$ cat config.mk
export PLATFORM = ihp-sg13g2
export DESIGN_NAME = id_exe_stage_flat
export DESIGN_NICKNAME = d
export VERILOG_FILES = /design/src/rtl/id_exe_if.sv /design/src/rtl/id_exe_stage.sv /design/src/flat_wrapper.sv
export SDC_FILE = /design/constraint.sdc
export NUM_CORES = 1
export LEC_CHECK = 0
export ABC_AREA = 1
export BUFFER_PORTS_ARGS = -buffer_cell sg13g2_buf_2
export CAP_MARGIN = 20
export CORE_MARGIN = 35
export CORE_UTILIZATION = 40
export DETAILED_ROUTE_END_ITERATION = 12
export HOLD_SLACK_MARGIN = 0.05
export PLACE_DENSITY_LB_ADDON = 0.05
export SLEW_MARGIN = 25
export SYNTH_ARGS = -nofsm -noshare
export SYNTH_HDL_FRONTEND = slang
export SYNTH_SLANG_ARGS = --single-unit
export TNS_END_PERCENT = 30
$ cat constraint.sdc
create_clock -name clk -period 3.01 [get_ports clk]
set_input_delay 0.1505 -clock clk [delete_from_list [all_inputs] [get_ports clk]]
set_output_delay 0.1505 -clock clk [all_outputs]
set_load 0.01 [all_outputs]
$ cat src/rtl/id_exe_if.sv
// Decode-to-EXE bundle for the THCO-MIPS16 ID/EXE stage: decode-side fields,
// forwarding channels, stage outputs and the load-use stall back to decode.
interface id_exe_if #(
    parameter int DATA_W = 16,
    parameter int REG_AW = 4,
    parameter int FWD_CH = 2
);
    logic                     hold;
    logic                     flush;
    logic                     in_valid;
    logic [DATA_W-1:0]        pc;
    logic [15:0]              opn;
    logic                     mem_write;
    logic                     mem_read;
    logic                     reg_write;
    logic [REG_AW-1:0]        reg_addr;
    logic [REG_AW-1:0]        rs1_addr;
    logic [REG_AW-1:0]        rs2_addr;
    logic                     rs1_used;
    logic                     rs2_used;
    logic [DATA_W-1:0]        read_value1;
    logic [DATA_W-1:0]        read_value2;
    logic [FWD_CH-1:0]        fwd_valid;
    logic [FWD_CH*REG_AW-1:0] fwd_addr;
    logic [FWD_CH*DATA_W-1:0] fwd_value;

    logic                     out_valid;
    logic [DATA_W-1:0]        pc_out;
    logic [15:0]              opn_out;
    logic                     mem_write_out;
    logic                     mem_read_out;
    logic                     reg_write_out;
    logic [REG_AW-1:0]        reg_addr_out;
    logic [DATA_W-1:0]        op1;
    logic [DATA_W-1:0]        op2;
    logic [DATA_W-1:0]        mem_write_value;
    logic [DATA_W-1:0]        read_value1_output;
    logic [DATA_W-1:0]        read_value2_output;
    logic                     load_use_stall;

    modport master (
        output hold, flush, in_valid, pc, opn, mem_write, mem_read, reg_write, reg_addr,
               rs1_addr, rs2_addr, rs1_used, rs2_used, read_value1, read_value2,
               fwd_valid, fwd_addr, fwd_value,
        input  out_valid, pc_out, opn_out, mem_write_out, mem_read_out, reg_write_out,
               reg_addr_out, op1, op2, mem_write_value, read_value1_output,
               read_value2_output, load_use_stall
    );

    modport slave (
        input  hold, flush, in_valid, pc, opn, mem_write, mem_read, reg_write, reg_addr,
               rs1_addr, rs2_addr, rs1_used, rs2_used, read_value1, read_value2,
               fwd_valid, fwd_addr, fwd_value,
        output out_valid, pc_out, opn_out, mem_write_out, mem_read_out, reg_write_out,
               reg_addr_out, op1, op2, mem_write_value, read_value1_output,
               read_value2_output, load_use_stall
    );
endinterface

$ cat src/rtl/id_exe_stage.sv
// THCO-MIPS16 ID/EXE pipeline register: valid tracking, flush, hold, operand
// forwarding, load-use bubble insertion and per-opcode ALU operand selection.
module id_exe_stage #(
    parameter int DATA_W = 16,
    parameter int REG_AW = 4,
    parameter int FWD_CH = 2
) (
    input logic     clk,
    input logic     rst,
    id_exe_if.slave bus
);
    localparam logic [15:0] NOP_OPN = 16'h0800;

    // Major opcodes (opn[15:11]) that select a non-zero operand.
    typedef enum logic [4:0] {
        OP_SHIFT  = 5'b00110,
        OP_ADDIU3 = 5'b01000,
        OP_ADDIU  = 5'b01001,
        OP_SP_GRP = 5'b01100,
        OP_LI     = 5'b01101,
        OP_MOVE   = 5'b01111,
        OP_LW_SP  = 5'b10010,
        OP_LW     = 5'b10011,
        OP_SW_SP  = 5'b11010,
        OP_SW     = 5'b11011,
        OP_RRR    = 5'b11100,
        OP_RR     = 5'b11101,
        OP_IH     = 5'b11110
    } opcode_e;

    typedef struct packed {
        logic              valid;
        logic [DATA_W-1:0] pc;
        logic [15:0]       opn;
        logic              mem_write;
        logic              mem_read;
        logic              reg_write;
        logic [REG_AW-1:0] reg_addr;
        logic [DATA_W-1:0] op1;
        logic [DATA_W-1:0] op2;
        logic [DATA_W-1:0] mem_write_value;
        logic [DATA_W-1:0] read_value1;
        logic [DATA_W-1:0] read_value2;
    } stage_t;

    function automatic stage_t bubble();
        stage_t b;
        b     = '0;
        b.opn = NOP_OPN;
        return b;
    endfunction

    stage_t            stage_q, stage_d;
    logic [DATA_W-1:0] fv1, fv2;
    logic [DATA_W-1:0] op1_d, op2_d;
    logic [DATA_W-1:0] imm_s8, imm_s5, imm_s4, imm_z8, shamt;
    opcode_e           major;
    logic              stall;

    // Scanning from the oldest channel down lets the youngest match win.
    always_comb begin
        fv1 = bus.read_value1;
        fv2 = bus.read_value2;
        for (int i = FWD_CH - 1; i >= 0; i--) begin
            if (bus.rs1_used && bus.fwd_valid[i] &&
                bus.fwd_addr[i*REG_AW +: REG_AW] == bus.rs1_addr)
                fv1 = bus.fwd_value[i*DATA_W +: DATA_W];
            if (bus.rs2_used && bus.fwd_valid[i] &&
                bus.fwd_addr[i*REG_AW +: REG_AW] == bus.rs2_addr)
                fv2 = bus.fwd_value[i*DATA_W +: DATA_W];
        end
    end

    assign stall = stage_q.valid && stage_q.mem_read && stage_q.reg_write && bus.in_valid &&
                   ((bus.rs1_used && bus.rs1_addr == stage_q.reg_addr) ||
                    (bus.rs2_used && bus.rs2_addr == stage_q.reg_addr));

    assign major  = opcode_e'(bus.opn[15:11]);
    assign imm_s8 = {{(DATA_W-8){bus.opn[7]}}, bus.opn[7:0]};
    assign imm_s5 = {{(DATA_W-5){bus.opn[4]}}, bus.opn[4:0]};
    assign imm_s4 = {{(DATA_W-4){bus.opn[3]}}, bus.opn[3:0]};
    assign imm_z8 = {{(DATA_W-8){1'b0}}, bus.opn[7:0]};
    // A zero shift field means a shift by eight.
    assign shamt  = {{(DATA_W-4){1'b0}}, (bus.opn[4:2] == 3'd0) ? 4'd8 : {1'b0, bus.opn[4:2]}};

    // NOTE: every always_comb output gets a default first so no path infers a latch.
    always_comb begin
        op1_d = '0;
        op2_d = '0;
        case (major)
            OP_ADDIU, OP_LW_SP, OP_SW_SP: begin op1_d = fv1; op2_d = imm_s8; end
            OP_ADDIU3:                    begin op1_d = fv1; op2_d = imm_s4; end
            OP_LW, OP_SW:                 begin op1_d = fv1; op2_d = imm_s5; end
            OP_LI:                        op1_d = imm_z8;
            OP_MOVE:                      op1_d = fv2;
            OP_SP_GRP: begin
                if (bus.opn[10:8] == 3'b011) begin op1_d = fv1; op2_d = imm_s8; end // ADDSP
                else if (bus.opn[10:8] == 3'b100) op1_d = fv1;                     // MTSP
            end
            OP_SHIFT: begin
                if (bus.opn[1:0] != 2'b01) begin op1_d = fv2; op2_d = shamt; end
            end
            OP_RRR: begin
                if (bus.opn[0]) begin op1_d = fv1; op2_d = fv2; end                // ADDU, SUBU
            end
            OP_RR: begin
                case (bus.opn[4:0])
                    5'b00000: if (bus.opn[7:5] == 3'b010) op1_d = bus.pc;           // MFPC
                    5'b01100, 5'b01101, 5'b01010, 5'b00111: begin
                        op1_d = fv1;
                        op2_d = fv2;
                    end
                    default: ;
                endcase
            end
            OP_IH: begin
                if (bus.opn[7:1] == 7'd0) op1_d = fv1;                              // MFIH, MTIH
            end
            default: ;
        endcase
    end

    always_comb begin
        stage_d = stage_q;
        if (bus.flush) begin
            stage_d = bubble();
        end else if (bus.hold) begin
            stage_d = stage_q;
        end else if (stall || !bus.in_valid) begin
            stage_d = bubble();
        end else begin
            stage_d.valid           = 1'b1;
            stage_d.pc              = bus.pc;
            stage_d.opn             = bus.opn;
            stage_d.mem_write       = bus.mem_write;
            stage_d.mem_read        = bus.mem_read;
            stage_d.reg_write       = bus.reg_write;
            stage_d.reg_addr        = bus.reg_addr;
            stage_d.op1             = op1_d;
            stage_d.op2             = op2_d;
            stage_d.mem_write_value = fv2;
            stage_d.read_value1     = fv1;
            stage_d.read_value2     = fv2;
        end
    end

    // NOTE: sequential state uses non-blocking assignments so every register samples pre-edge values.
    always_ff @(posedge clk or posedge rst) begin
        if (rst) stage_q <= bubble();
        else     stage_q <= stage_d;
    end

    assign bus.out_valid          = stage_q.valid;
    assign bus.pc_out             = stage_q.pc;
    assign bus.opn_out            = stage_q.opn;
    assign bus.mem_write_out      = stage_q.mem_write;
    assign bus.mem_read_out       = stage_q.mem_read;
    assign bus.reg_write_out      = stage_q.reg_write;
    assign bus.reg_addr_out       = stage_q.reg_addr;
    assign bus.op1                = stage_q.op1;
    assign bus.op2                = stage_q.op2;
    assign bus.mem_write_value    = stage_q.mem_write_value;
    assign bus.read_value1_output = stage_q.read_value1;
    assign bus.read_value2_output = stage_q.read_value2;
    assign bus.load_use_stall     = stall;
endmodule

$ cat src/flat_wrapper.sv
// flat-port wrapper written by rule: the top's interface ports become plain ports
module id_exe_stage_flat 
#(
    parameter int DATA_W = 16,
    parameter int REG_AW = 4,
    parameter int FWD_CH = 2
)
  (clk, rst, bus_hold, bus_flush, bus_in_valid, bus_pc, bus_opn, bus_mem_write, bus_mem_read, bus_reg_write, bus_reg_addr, bus_rs1_addr, bus_rs2_addr, bus_rs1_used, bus_rs2_used, bus_read_value1, bus_read_value2, bus_fwd_valid, bus_fwd_addr, bus_fwd_value, bus_out_valid, bus_pc_out, bus_opn_out, bus_mem_write_out, bus_mem_read_out, bus_reg_write_out, bus_reg_addr_out, bus_op1, bus_op2, bus_mem_write_value, bus_read_value1_output, bus_read_value2_output, bus_load_use_stall);
  id_exe_if #(.DATA_W(DATA_W), .REG_AW(REG_AW), .FWD_CH(FWD_CH)) bus_i ();
  input logic clk;
  input logic rst;
  input wire logic [$bits(bus_i.hold)-1:0] bus_hold;
  input wire logic [$bits(bus_i.flush)-1:0] bus_flush;
  input wire logic [$bits(bus_i.in_valid)-1:0] bus_in_valid;
  input wire logic [$bits(bus_i.pc)-1:0] bus_pc;
  input wire logic [$bits(bus_i.opn)-1:0] bus_opn;
  input wire logic [$bits(bus_i.mem_write)-1:0] bus_mem_write;
  input wire logic [$bits(bus_i.mem_read)-1:0] bus_mem_read;
  input wire logic [$bits(bus_i.reg_write)-1:0] bus_reg_write;
  input wire logic [$bits(bus_i.reg_addr)-1:0] bus_reg_addr;
  input wire logic [$bits(bus_i.rs1_addr)-1:0] bus_rs1_addr;
  input wire logic [$bits(bus_i.rs2_addr)-1:0] bus_rs2_addr;
  input wire logic [$bits(bus_i.rs1_used)-1:0] bus_rs1_used;
  input wire logic [$bits(bus_i.rs2_used)-1:0] bus_rs2_used;
  input wire logic [$bits(bus_i.read_value1)-1:0] bus_read_value1;
  input wire logic [$bits(bus_i.read_value2)-1:0] bus_read_value2;
  input wire logic [$bits(bus_i.fwd_valid)-1:0] bus_fwd_valid;
  input wire logic [$bits(bus_i.fwd_addr)-1:0] bus_fwd_addr;
  input wire logic [$bits(bus_i.fwd_value)-1:0] bus_fwd_value;
  output wire logic [$bits(bus_i.out_valid)-1:0] bus_out_valid;
  output wire logic [$bits(bus_i.pc_out)-1:0] bus_pc_out;
  output wire logic [$bits(bus_i.opn_out)-1:0] bus_opn_out;
  output wire logic [$bits(bus_i.mem_write_out)-1:0] bus_mem_write_out;
  output wire logic [$bits(bus_i.mem_read_out)-1:0] bus_mem_read_out;
  output wire logic [$bits(bus_i.reg_write_out)-1:0] bus_reg_write_out;
  output wire logic [$bits(bus_i.reg_addr_out)-1:0] bus_reg_addr_out;
  output wire logic [$bits(bus_i.op1)-1:0] bus_op1;
  output wire logic [$bits(bus_i.op2)-1:0] bus_op2;
  output wire logic [$bits(bus_i.mem_write_value)-1:0] bus_mem_write_value;
  output wire logic [$bits(bus_i.read_value1_output)-1:0] bus_read_value1_output;
  output wire logic [$bits(bus_i.read_value2_output)-1:0] bus_read_value2_output;
  output wire logic [$bits(bus_i.load_use_stall)-1:0] bus_load_use_stall;
  assign bus_i.hold = bus_hold;
  assign bus_i.flush = bus_flush;
  assign bus_i.in_valid = bus_in_valid;
  assign bus_i.pc = bus_pc;
  assign bus_i.opn = bus_opn;
  assign bus_i.mem_write = bus_mem_write;
  assign bus_i.mem_read = bus_mem_read;
  assign bus_i.reg_write = bus_reg_write;
  assign bus_i.reg_addr = bus_reg_addr;
  assign bus_i.rs1_addr = bus_rs1_addr;
  assign bus_i.rs2_addr = bus_rs2_addr;
  assign bus_i.rs1_used = bus_rs1_used;
  assign bus_i.rs2_used = bus_rs2_used;
  assign bus_i.read_value1 = bus_read_value1;
  assign bus_i.read_value2 = bus_read_value2;
  assign bus_i.fwd_valid = bus_fwd_valid;
  assign bus_i.fwd_addr = bus_fwd_addr;
  assign bus_i.fwd_value = bus_fwd_value;
  assign bus_out_valid = bus_i.out_valid;
  assign bus_pc_out = bus_i.pc_out;
  assign bus_opn_out = bus_i.opn_out;
  assign bus_mem_write_out = bus_i.mem_write_out;
  assign bus_mem_read_out = bus_i.mem_read_out;
  assign bus_reg_write_out = bus_i.reg_write_out;
  assign bus_reg_addr_out = bus_i.reg_addr_out;
  assign bus_op1 = bus_i.op1;
  assign bus_op2 = bus_i.op2;
  assign bus_mem_write_value = bus_i.mem_write_value;
  assign bus_read_value1_output = bus_i.read_value1_output;
  assign bus_read_value2_output = bus_i.read_value2_output;
  assign bus_load_use_stall = bus_i.load_use_stall;
  id_exe_stage #(.DATA_W(DATA_W), .REG_AW(REG_AW), .FWD_CH(FWD_CH)) u_core (.clk(clk), .rst(rst), .bus(bus_i));
endmodule
# ---- Word level (Yosys, flattened, before mapping)
# Index checks and enable logic that the tools add are counted.
dict set report totals {
  register_bits 120
  latch_bits 0
  ramBits 0
  romBits 0
  in_bits 128
  output_inout_bits 121
  word_cells 85
  n_memories 0
}
dict set report classes {
  addsub 0
  mul 0
  div_mod_pow 0
  order_cmp 0
  eq_ne 28
  shifts 0
  muxes 21
  bitwise_logic 0
  n_reduce_logical 24
}
# operator count
set op_table {}
lappend op_table {{$mux W120} 3}
lappend op_table {{$mux W16} 13}
lappend op_table {{$pmux W16 S8} 1}
lappend op_table {{$pmux W16 S7} 1}
lappend op_table {{$eq A5 B4 Y1 const B} 8}
lappend op_table {{$eq A5 B5 Y1 const B} 7}
lappend op_table {{$pmux W16 S2} 1}
lappend op_table {{$eq A4 B4 Y1} 6}
lappend op_table {{$logic_and A1 B1 Y1} 14}
lappend op_table {{$eq A5 B3 Y1 const B} 2}
lappend op_table {{$mux W4} 2}
lappend op_table {{$logic_not A7 Y1} 1}
lappend op_table {{$eq A3 B2 Y1 const B} 2}
lappend op_table {{$reduce_or A6 Y1} 1}
lappend op_table {{$logic_not A5 Y1} 1}
lappend op_table {{$ne A2 B1 Y1 const B} 2}
lappend op_table {{$reduce_or A4 Y1} 1}
lappend op_table {{$eq A3 B3 Y1 const B} 1}
lappend op_table {{$logic_not A3 Y1} 1}
lappend op_table {{$reduce_or A3 Y1} 1}
lappend op_table {{$logic_or A1 B1 Y1} 2}
lappend op_table {{$reduce_or A2 Y1} 1}
lappend op_table {{$logic_not A1 Y1} 1}

# ---- Logic depth before layout (Yosys ltp)
# Gate-level depths: netlist of run 1.
dict set report depth {
  depth_word 10
  mapped_depth 13
  mapped_depth_nobuf 13
}

# ---- Worst setup path before layout of run 1
# No wires, ideal clock.
dict set report synth_timing {
  kind {reg2reg}
  startpoint {register u_core.stage_q, in the netlist u_core.bus.reg_addr_out[1]}
  endpoint {register u_core.stage_q, in the netlist u_core.bus.op2[1]}
  setup_time_ns 0.129
  t_arrival_ns 1.025
  required_time_ns 2.881
  path_slack_ns 1.856
  stages_incl_launch_ff 13
  n_path_buf 1
  period_less_slack_ns 1.154
  path_cell_list {dfrbpq_1 -> inv_1 -> nor2_1 -> nor2_1 -> nor2b_1 -> nand2_1 -> nand2_1 -> nand2_1 -> nand2_2 -> nor2_2 -> buf_4 -> nand3_1 -> o21ai_1}
}
dict set report synth_between {
  elab_chain_cells 8
  word_cells_on_any_way 10
  classes_between {2 x eq/ne; 3 x mux; 5 x reduce/logical}
}
# element line
set synth_rtl {}
lappend synth_rtl {{start: declaration} id_exe_stage.sv:53} ;# stage_t stage_q, stage_d;
lappend synth_rtl {{start signal: assignment} id_exe_stage.sv:149} ;# if (rst) stage_q <= bubble();
lappend synth_rtl {{start signal: assignment} id_exe_stage.sv:150} ;# else stage_q <= stage_d;
lappend synth_rtl {{$eq A4 B4 Y1 (on tied branches)} {id_exe_stage.sv:75, id_exe_stage.sv:76}}
lappend synth_rtl {{$logic_and A1 B1 Y1 (on tied branches)} {id_exe_stage.sv:75, id_exe_stage.sv:76}}
lappend synth_rtl {{$logic_or A1 B1 Y1 *} id_exe_stage.sv:75} ;# ((bus.rs1_used && bus.rs1_addr == stage_q.reg_addr) ||
lappend synth_rtl {{$logic_and A1 B1 Y1 *} id_exe_stage.sv:74} ;# assign stall = stage_q.valid && stage_q.mem_read && stage_q.reg_write && bus.in_valid &&
lappend synth_rtl {{$logic_or A1 B1 Y1 *} id_exe_stage.sv:129} ;# end else if (stall || !bus.in_valid) begin
lappend synth_rtl {{$mux W120 *} id_exe_stage.sv:129}
lappend synth_rtl {{$mux W120 *} id_exe_stage.sv:127} ;# end else if (bus.hold) begin
lappend synth_rtl {{$mux W120 *} id_exe_stage.sv:125} ;# if (bus.flush) begin
# Every way passes the cells marked *; elsewhere a longest branch is shown, timed or not. The select of a mux whose other input is x is not followed.
# A chain may end at the register's enable or synchronous reset.

# ---- Worst setup path in the final report of run 1
dict set report layout_timing {
  startpoint {input bus_opn[11]}
  endpoint {register u_core.stage_q, in the netlist u_core.bus.op2[6]}
}
dict set report layout_between {
  elab_chain_cells 6
  word_cells_on_any_way 16
  classes_between {10 x eq/ne; 4 x mux; 2 x reduce/logical}
}
# element line
set layout_rtl {}
lappend layout_rtl {{start: declaration} flat_wrapper.sv:16} ;# input wire logic [$bits(bus_i.opn)-1:0] bus_opn;
lappend layout_rtl {{$eq A5 B4 Y1 or $eq A5 B5 Y1 (tied branches)} id_exe_stage.sv:90} ;# case (major)
lappend layout_rtl {{$reduce_or A3 Y1 or $reduce_or A2 Y1 (tied branches)} id_exe_stage.sv:90}
lappend layout_rtl {{$pmux W16 S7 *} id_exe_stage.sv:90}
lappend layout_rtl {{$mux W120 *} id_exe_stage.sv:129}
lappend layout_rtl {{$mux W120 *} id_exe_stage.sv:127}
lappend layout_rtl {{$mux W120 *} id_exe_stage.sv:125}
# Marks and branches as above.

==> flow_summary_export.csv, run 1 <==
group,metric,value,unit
status,status,"finished, violations left",
status,violations,"fanout limit",
cells_and_area,nets,1293,
setup_path,crit_arrival,1.86,ns
logic_synthesis,synth_comb_area_leader,"simple AND/OR/NAND/NOR gates",
routing,antenna_left,0,
logic_synthesis,synthCells,858,
cells_and_area,drive_above_1_share,24.08,%
logic_synthesis,syn_avg_cell_area,13.09,sq um
sta,fin_hold_ws,0.06887,ns
floorplan,nWellTaps,0,
floorplan,die_h,237.6,um
setup_path,crit_required,3.18,ns
clock_tree,cts_root_buffer,"buf_8",
logic_synthesis,synth_top_area_cell,"dfrbpq_1",
setup_path,worstSetupPathType,"in -> reg",
place,gp_congestion,0.5797,
clock_tree,clk_pin_slew,0.03,ns
logic_synthesis,yosysWarnings,1,
grt,grt_pass1_wl,53350,um
sta,period_needed,1.684,ns
logic_synthesis,syn-cell-area,11230,sq um
logic_synthesis,muxShareOfSynthArea,0.1615,%
grt,grt.metal3_usage,15.91,%
routing,dr.pass1.iters,4,
floorplan,dieArea,56450,sq um
logic_synthesis,ys_seq_elements,104,
sta,worst_pin_slew,0.2566,ns
floorplan,io_pins,249,
routing,drt-initial-drc-count,272,
cells_and_area,n_antenna_cell,0,
logic_synthesis,synth_compound_area_share,10.69,%
logic_synthesis,synthesis.nets,986,
routing,routed_wl,38570,um
setup_path,start_kind,"input port",
sta,setup_ws,1.326,ns
hold_path,hp-class,"in -> reg",
grt,use_metal2,19.67,%
sta,rsz0062_at_grt,"false",
routing,vias_per_cell,5.594,
clock_tree,insertion_delay,0.31,ns
setup_path,end_kind,"flip-flop",
sta,hold_viol,0,
grt,first_global_vias,6964,
pwr,power_per_cell_area,242.2,nW/um^2
routing,wl_per_cell,32.94,um
grt,antenna_found_initial,0,
sta,drv_fanout,1,
grt,grt_max_degree,17,
sta,relSlewSlack,89.76,%
sta,fmax,594.0,MHz
floorplan,core-area,27230,sq um
logic_synthesis,yosysMostFrequentCell,"nand2_1",
cells_and_area,synthToLayoutAreaGrowth,30.99,%
logic_synthesis,yosysSeqAreaShare,45.35,%
logic_synthesis,synth_simple_gate_area_share,32.09,%
routing,vias,6550,
logic_synthesis,synth_cell_types,30,
floorplan,initial_core_util,41.26,%
clock_tree,cts_buffers,17,
place,dp_hpwl,33240,um
logic_synthesis,synth_top_cell_area_share,45.35,%
clock_tree,clk_path_buf_depth,2,
logic_synthesis,ys_top_cells_by_count,"nand2_1 (205), nand3_1 (129), dfrbpq_1 (104), inv_1 (98), o21ai_1 (80)",
grt,gr-total-overflow,0,
clock_tree,htreeDepth,4,
floorplan,die_w,237.6,um
pwr,peakVddDrop,0.008772,V
sta,fin_crit_sh,55.93,%
clock_tree,cts_tree,"built",
flow_run,max_cap_violations,0,
clock_tree,ctsResizeCount,0,
sta,finClkSkew,0.003156,ns
logic_synthesis,synth-main-ff-cell,"dfrbpq_1",
clock_tree,numClockSinks,104,
cells_and_area,fillerInstances,1651,
floorplan,rows,43,
setup_path,path_max_fanout,7,
place,preCtsSetupSlack,1.111,ns
logic_synthesis,synth_xor_area_share,1.680,%
logic_synthesis,yosys-top-cells-area,"dfrbpq_1 (45%), nand2_1 (13%), nand3_1 (10%), o21ai_1 (6.5%), inv_1 (4.7%)",
place,io_buffers,248,
clock_tree,postCtsSetupBuffers,0,
grt,busiest_layer,"Metal2",
routing,drcViolationCount,0,
sta,setup_viol,0,
pwr,p_leak,854.6,nW
grt,metal4_usage,0.3027,%
sta,finalSetupTns,0,ns
grt,grtUsageTotal,8.883,%
sta,drv_slew,0,
pwr,total_power,3.565,mW
[placed cells by master (no fill, tap or decap), types with 27 or more instances in the layout]
cell             n
buf_2          248
nand2_1        205
nand3_1        129
inv_1          106
o21ai_1         80
dfrbpq_1       104
buf_1           74
nor2_1          56
a21oi_1         30
dlygate4sd3_1   27
[worst max-delay path: stages]
cell,delay [ns]
dlygate4sd3_1,0.35
buf_2,0.10
inv_1,0.04
nor2_1,0.10
nand3_1,0.13
nor2_1,0.08
a21oi_1,0.17
inv_2,0.09
buf_1,0.19
buf_1,0.21
nand3_1,0.15
a21oi_1,0.11
[per-layer routing]
layer   vias to the layer above  wire, um
Metal5                        -        25
Metal4                        4       681
Metal3                       75     19220
Metal2                     3031     18650
Metal1                     3440         -
[metrics by stage]
stage,util [%],cell area (sq um),std cells
after floorplan,-,11230,858
after global placement,49.52,13480,1119
after detailed placement,49.52,13480,1119
after CTS,54.05,14720,1171
after global routing,54.05,14720,1171
final,54.05,14720,1171
[what timing repair did]
item / CTS / global route
endpoints found under the setup margin: 0 / 0
endpoints found under the hold margin: 27 / 0
hold buffers: 27 / 0
[logic make-up (layout without fill, tap and decap cells)]
| family | Yosys count | in the layout |
|---|---|---|
| muxes | 1 | 1 |
| buffers and inverters | 166 | 479 |
| and+or+nand+nor | 446 | 446 |
| AOI/OAI and AO/OA | 128 | 128 |
| xor gates and xnor gates | 13 | 13 |
| DFF | 104 | 104 |
[final cells by class]
cell class                      instances  area (sq um)  area share (%)
Sequential cell                       104          5095           34.62
Clock inverter                          8         43.55          0.2959
Inverter                              105         587.9           3.995
Timing Repair Buffer                  349          3228           21.93
Multi-Input combinational cell        588          5013           34.06
Clock buffer                           17         749.3           5.092
[sequential cells by signal, summed over array words and instances, names as in the netlist]
signal	cells
u_core.bus.read_value2_output	16
u_core.bus.mem_read_out	1
u_core.bus.reg_addr_out	4
u_core.bus.op2	16
u_core.bus.op1	16
u_core.bus.opn_out	16
u_core.bus.reg_write_out	1
u_core.bus.pc_out	16
u_core.bus.read_value1_output	16
u_core.bus.out_valid	1
u_core.bus.mem_write_out	1
[power breakdown]
| part | internal (mW) | switching [mW] |
|---|---|---|
| sequential | 1.94 | 0.0212 |
| combinational | 0.160 | 0.219 |
| clock | 0.804 | 0.422 |
[worst paths after layout]
check                                                       start                                            end  slack, ns  cells after the start
max in group asynchronous                                     rst  u_core.bus.read_value1_output[14]$_DFFE_PP0P_       1.98                      5
min reg2reg                     u_core.bus.opn_out[8]$_DFFE_PP0P_              u_core.bus.opn_out[8]$_DFFE_PP0P_       0.29                      2
min                                                    bus_opn[5]              u_core.bus.opn_out[5]$_DFFE_PP0P_       0.07                      3
max                                                   bus_opn[11]                  u_core.bus.op2[6]$_DFFE_PP0P_       1.33                     12
min in group asynchronous                                     rst                  u_core.bus.op1[9]$_DFFE_PP0P_       0.24                      2
max reg2reg                u_core.bus.reg_addr_out[1]$_DFFE_PP0P_                  u_core.bus.op2[8]$_DFFE_PP0P_       1.37                     13
Power figures use the tool's default switching activity.
==> run 2, diff against run 1 <==
==> constraint.sdc (replaced) <==
create_clock -name clk -period 1.7 [get_ports clk]
set_input_delay 0.085 -clock clk [delete_from_list [all_inputs] [get_ports clk]]
set_output_delay 0.085 -clock clk [all_outputs]
set_load 0.01 [all_outputs]
==> flow_summary_export.csv, run 2 (synthesis results as in run 1) <==
group,metric,value,unit
setup_path,end_kind,"flip-flop",
sta,drv_slew,0,
clock_tree,numClockSinks,104,
cells_and_area,nets,1332,
cells_and_area,instances_no_fill,1210,
pwr,switching_power,1.176,mW
routing,routed_wl,39020,um
grt,antenna_found_initial,0,
sta,rsz0062_at_grt,"false",
sta,finalSetupTns,0,ns
setup_path,crit_path_cell_trace,"dlygate4sd3_1, buf_2, inv_2, nor2_1, nand2_1, nor2b_1, nand2_2, nor2_1, nand2_2, buf_1, nand3_1, nand3_1, nand2_1, nand2_1",
clock_tree,clk_pin_slew,0.03,ns
setup_path,crit_slowest_cell,"dlygate4sd3_1",
clock_tree,cts_root_buffer,"buf_8",
sta,fmax,665.4,MHz
pwr,peakVddDrop,0.01442,V
place,gp_congestion,0.5830,
grt,first_global_vias,7217,
status,status,"finished, violations left",
sta,fin_crit_sh,88.41,%
grt,gr-total-overflow,0,
setup_path,path_max_fanout,7,
cells_and_area,drive_above_1_share,24.88,%
routing,vias,6771,
pwr,clkPwrFrac,34.0,%
routing,vias_per_cell,5.596,
cells_and_area,fillerInstances,1622,
grt,grtUsageTotal,9.029,%
pwr,intPower,5.171,mW
setup_path,worstSetupPathType,"in -> reg",
floorplan,initial_core_util,41.26,%
pwr,total_power,6.348,mW
pwr,p_seq_share,54.7,%
sta,drv_fanout,1,
place,postPlaceCellArea,13700,sq um
floorplan,nWellTaps,0,
clock_tree,insertion_delay,0.30,ns
floorplan,core-area,27230,sq um
routing,drcViolationCount,0,
setup_path,crit_required,1.88,ns
pwr,power_per_cell_area,417.1,nW/um^2
grt,grt_max_degree,17,
floorplan,io_pins,249,
routing,wl_per_cell,32.24,um
hold_path,hp-class,"in -> reg",
cells_and_area,multi_input_area,5013,sq um
pwr,pwr-share-comb,11.3,%
floorplan,rows,43,
clock_tree,cts_buffers,17,
cells_and_area,layout_common_cells,"buf_2 (262), nand2_1 (205), nand3_1 (129), inv_1 (105), dfrbpq_1 (104)",
cells_and_area,n_antenna_cell,0,
cells_and_area,design_area,15220,sq um
setup_path,cp_top_family,"simple AND/OR/NAND/NOR gates",
sta,finClkSkew,0.003003,ns
setup_path,slowest_delay,0.37,ns
sta,relSlewSlack,88.03,%
cells_and_area,fin_util,55.89,%
floorplan,dieArea,56450,sq um
cells_and_area,layout_commonest_cell,"buf_2",
status,violations,"fanout limit",
pwr,switching_share,18.53,%
clock_tree,htreeDepth,4,
flow_run,max_cap_violations,0,
cells_and_area,synthToLayoutAreaGrowth,35.47,%
setup_path,start_kind,"input port",
clock_tree,clk_path_buf_depth,2,
floorplan,die_w,237.6,um
setup_path,r2r_slack,0.23,ns
routing,antenna_left,0,
routing,drt-initial-drc-count,355,
clock_tree,cts_tree,"built",
sta,fin_hold_ws,0.07318,ns
sta,setup_viol,0,
pwr,p_leak,833.9,nW
place,preCtsSetupSlack,0.1729,ns
sta,setup_ws,0.1970,ns
place,io_buffers,248,
place,dp_hpwl,33390,um
cells_and_area,seqCellArea,5095,sq um
setup_path,path_buf_inv,4,
place,post-place-cells,1140,
sta,period_needed,1.503,ns
sta,hold_viol,0,
setup_path,crit_arrival,1.69,ns
grt,grt_pass1_wl,54700,um
sta,worst_pin_slew,0.3002,ns
setup_path,cpMostUsedCell,"nand2_1",
routing,dr.pass1.iters,4,
floorplan,die_h,237.6,um
==> run 2: cell count changes in the layout (fill, tap and decap cells not counted), sizes merged <==
cell / previous run / this run
dlygate4sd3: 27 / 42
buf: 339 / 363
==> run 2: path summary, 6_finish.rpt <==
| check | from | end | cells past startpoint |
|---|---|---|---|
| worst max register to register | u_core.bus.reg_addr_out[0]$_DFFE_PP0P_ | u_core.bus.op1[8]$_DFFE_PP0P_ | 10 |
| worst min register to register | u_core.bus.pc_out[11]$_DFFE_PP0P_ | u_core.bus.pc_out[11]$_DFFE_PP0P_ | 2 |
| worst min-delay path | bus_opn[0] | u_core.bus.opn_out[0]$_DFFE_PP0P_ | 3 |
| min in group asynchronous | rst | u_core.bus.op1[12]$_DFFE_PP0P_ | 3 |
| worst max-delay path | bus_opn[15] | u_core.bus.op1[0]$_DFFE_PP0P_ | 14 |
| max in group asynchronous | rst | u_core.bus.read_value1_output[8]$_DFFE_PP0P_ | 5 |
==> run 2: final cells by class <==
class / count / share of cell area [%]
sequential: 104 / 33.48
multi-input combinational: 588 / 32.94
timing repair buffer: 388 / 24.50
clock buffer: 17 / 4.924
inverter: 105 / 3.875
clock inverter: 8 / 0.2861
==> run 2: timing repair <==
item / in CTS / in global routing
setup buffers: 0 / 3
endpoints found under the setup margin: 0 / 6
resized for setup: 0 / 1
hold buffers: 42 / 0
endpoints found under the hold margin: 48 / 0
==> run 2: metal layers <==
metal   wire length, um  share of wire (%)  GRT usage, %  vias up
Metal1                -                  -             -     3530
Metal2            18710                 48         20.39     3132
Metal3            19260                 49         15.93      109
Metal4             1045                2.7        0.2173        0
Metal5                0                  0             0        -
==> run 2: power groups by stage <==
stage	registers (mW)	logic [mW]	clock network (mW)
finish	3.47	0.716	2.16
global route	3.48	0.792	2.28
CTS	3.47	0.718	2.19
detailed placement	3.50	0.655	0
global placement	3.50	0.656	0
floorplan	3.51	0.287	0
==> run 2: worst min-delay path: cells and delay by family <==
family          cells  cell delay (ns)
buf+inv             2             0.18
compound gates      1             0.08
==> run 3, diff against run 2 <==
--- a/config.mk
+++ b/config.mk
@@ -5,12 +5,13 @@
 export SDC_FILE = /design/constraint.sdc
 export NUM_CORES = 1
 export LEC_CHECK = 0
-export ABC_AREA = 1
+export ABC_AREA = 0
 export BUFFER_PORTS_ARGS = -buffer_cell sg13g2_buf_2
 export CAP_MARGIN = 20
 export CORE_MARGIN = 35
 export CORE_UTILIZATION = 40
 export DETAILED_ROUTE_END_ITERATION = 12
+export GPL_TIMING_DRIVEN = 0
 export HOLD_SLACK_MARGIN = 0.05
 export PLACE_DENSITY_LB_ADDON = 0.05
 export SLEW_MARGIN = 25
==> flow_summary_export.csv, run 3 <==
group,metric,value,unit
routing,routed_wl,41730,um
pwr,peakVddDrop,0.009689,V
clock_tree,clk_pin_slew,0.03,ns
setup_path,end_kind,"flip-flop",
logic_synthesis,yosysMostFrequentCell,"dfrbpq_1",
place,dp_hpwl,35520,um
routing,drt-initial-drc-count,304,
cells_and_area,layout_commonest_cell,"buf_2",
grt,grt_max_degree,17,
sta,relSlewSlack,86.78,%
logic_synthesis,yosys-top-cells-area,"dfrbpq_1 (46%), a22oi_1 (8.4%), mux2_1 (5.6%), inv_1 (4.4%), nand2_1 (3.8%)",
cells_and_area,n_antenna_cell,0,
grt,grtUsageTotal,9.643,%
routing,drcViolationCount,0,
clock_tree,cts_root_buffer,"buf_8",
clock_tree,insertion_delay,0.31,ns
sta,drv_slew,0,
setup_path,cp_top_family,"buffers and inverters",
setup_path,worstSetupPathType,"in -> reg",
grt,antenna_found_initial,0,
sta,setup_ws,-0.003313,ns
logic_synthesis,synth_cell_types,35,
clock_tree,cts_tree,"built",
grt,gr-total-overflow,0,
sta,finClkSkew,0.01248,ns
logic_synthesis,synth_top_area_cell,"dfrbpq_1",
logic_synthesis,ys_seq_elements,104,
cells_and_area,design_area,15250,sq um
logic_synthesis,syn_avg_cell_area,15.86,sq um
logic_synthesis,synth_top_cell_area_share,46.11,%
floorplan,io_pins,249,
cells_and_area,drive_above_1_share,30.47,%
logic_synthesis,ys_top_cells_by_count,"dfrbpq_1 (104), inv_1 (89), a22oi_1 (86), nand2_1 (58), o21ai_1 (44)",
cells_and_area,nets,1192,
grt,first_global_vias,6852,
sta,worst_pin_slew,0.3316,ns
logic_synthesis,synthCells,697,
setup_path,r2r_cells,12,
clock_tree,htreeDepth,4,
logic_synthesis,synthesis.nets,825,
logic_synthesis,yosysSeqAreaShare,46.11,%
place,gp_congestion,0.5980,
floorplan,dieArea,55800,sq um
setup_path,crit_slowest_cell,"dlygate4sd3_1",
place,preCtsSetupSlack,-0.4299,ns
setup_path,r2r-start,"u_core.bus.reg_addr_out[0]$_DFFE_PP0P_",
status,violations,"fanout limit, setup timing",
logic_synthesis,synth-main-ff-cell,"dfrbpq_1",
grt,grt_pass1_wl,57070,um
sta,fmax,587.1,MHz
setup_path,start_kind,"input port",
floorplan,core-area,26990,sq um
setup_path,slowest_delay,0.36,ns
logic_synthesis,yosysWarnings,1,
sta,period_needed,1.703,ns
sta,setup_viol,1,
hold_path,hold_path_depth,4,
setup_path,crit_arrival,1.84,ns
setup_path,path_max_fanout,8,
cells_and_area,fin_util,56.50,%
floorplan,die_h,236.2,um
routing,vias,6518,
floorplan,initial_core_util,40.95,%
setup_path,crit_path_cell_trace,"dlygate4sd3_1, buf_4, nor2_1, nand4_1, nor4_1, a21oi_1, nand3b_1, buf_8, buf_16, buf_2, nand3_1, a221oi_1",
setup_path,r2r_slack,0.07,ns
sta,finalSetupTns,-0.003313,ns
routing,dr.pass1.iters,4,
clock_tree,clk_path_buf_depth,2,
floorplan,rows,43,
sta,drv_fanout,1,
cells_and_area,layout_common_cells,"buf_2 (270), dfrbpq_1 (99), inv_1 (96), buf_1 (89), a22oi_1 (86)",
status,status,"finished, violations left",
pwr,total_power,6.395,mW
routing,antenna_left,0,
routing,vias_per_cell,6.092,
hold_path,hp-class,"in -> reg",
sta,hold_viol,0,
routing,wl_per_cell,39.00,um
floorplan,die_w,236.2,um
sta,fin_crit_sh,100.2,%
place,postPlaceCellArea,13620,sq um
place,io_buffers,239,
setup_path,critical_path_depth,12,
setup_path,timing.rr.end,"u_core.bus.pc_out[7]$_DFFE_PP0P_",
clock_tree,cts_buffers,17,
hold_path,whs_endpoint,"u_core.bus.op1[15]$_DFFE_PP0P_",
hold_path,worstHoldStart,"bus_flush",
pwr,p_leak,836.9,nW
pwr,power_per_cell_area,419.3,nW/um^2
floorplan,nWellTaps,0,
cells_and_area,synthToLayoutAreaGrowth,37.98,%
flow_run,max_cap_violations,0,
setup_path,crit_required,1.84,ns
clock_tree,numClockSinks,104,
setup_path,path_buf_inv,5,
logic_synthesis,syn-cell-area,11050,sq um
[run 3: cell count changes in the layout (fill, tap and decap cells not counted), sizes merged, moves of 10 or more]
cell    change
a21oi      -10
a221oi     +20
a22oi      +71
and3       +10
buf        +33
inv        -16
mux2       +33
nand2     -149
nand2b     +24
nand3      -96
nor2       -43
o21ai      -36
[run 3: routing by layer]
metal	wire length, um	up-vias	share of wire, %	GRT usage [%]
Metal5	1	-	0.0024	0
Metal4	1831	2	4.4	0.5473
Metal3	20120	210	48	16.74
Metal2	19770	3093	47	21.81
Metal1	-	3213	-	-
[run 3: worst max-delay path by stage]
stage                                                 startpoint                                       endpoint  slack (ns)
after CTS                                        bus_rs2_addr[0]                  u_core.bus.op1[1]$_DFFE_PP0P_      -0.002
after global placement                                       rst  u_core.bus.read_value1_output[12]$_DFFE_PP0P_        0.01
after floorplan           u_core.bus.reg_addr_out[3]$_DFFE_PP0P_  u_core.bus.read_value1_output[12]$_DFFE_PP0P_        0.47
after global routing                                  bus_opn[2]                  u_core.bus.op1[1]$_DFFE_PP0P_       -0.05
final                                                 bus_opn[2]                  u_core.bus.op1[1]$_DFFE_PP0P_      -0.003
after detailed placement                         bus_rs2_addr[0]                  u_core.bus.op1[1]$_DFFE_PP0P_       -0.43
[run 3: power breakdown]
group	internal, mW	switching [mW]
clock	1.42	0.742
sequential	3.42	0.0353
combinational	0.363	0.411
total	5.21	1.19
[run 3: kinds of logic after synthesis]
kind of cell / count (synthesis) / synth area share, %
simple gates: 203 / 16.58
mux: 34 / 5.583
xor+xnor: 21 / 2.759
compound gates: 176 / 17.18
buf+inv: 159 / 11.79
flops: 104 / 46.11
[run 3: area by class of cell]
cell class / instances / area [sq um]
Fill cell: 1549 / 11740
Sequential cell: 104 / 5104
Multi-Input combinational cell: 434 / 4672
Timing Repair Buffer: 348 / 3364
Buffer: 70 / 832.8
Clock buffer: 17 / 749.3
Inverter: 89 / 486.3
Clock inverter: 8 / 43.55
[run 3: through the flow]
stage / instances / hold slack (ns)
CTS: 1057 / 0.05028
floorplan: 697 / 0.1958
global placement: 936 / 0.2633
global route: 1070 / 0.05896
finish: 1070 / 0.07217
detailed placement: 990 / 0.2675
[run 3: what timing repair did]
| action | in CTS | in global routing |
|---|---|---|
| hold buffers | 39 | 0 |
| pin swaps | 3 | 7 |
| cloned | 0 | 0 |
| setup endpoints to repair | 50 | 79 |
| setup buffers | 3 | 13 |
| resized for setup | 7 | 16 |
| endpoints found under the hold margin | 44 | 0 |
[run 3: worst reg2reg max path: cells and delay by family (launching register included)]
family          cells  stage delay (ns)
xor+xnor            1             0.14
compound gates      2             0.20
simple gates        3             0.23
buf+inv             6             0.73
flops               1             0.22
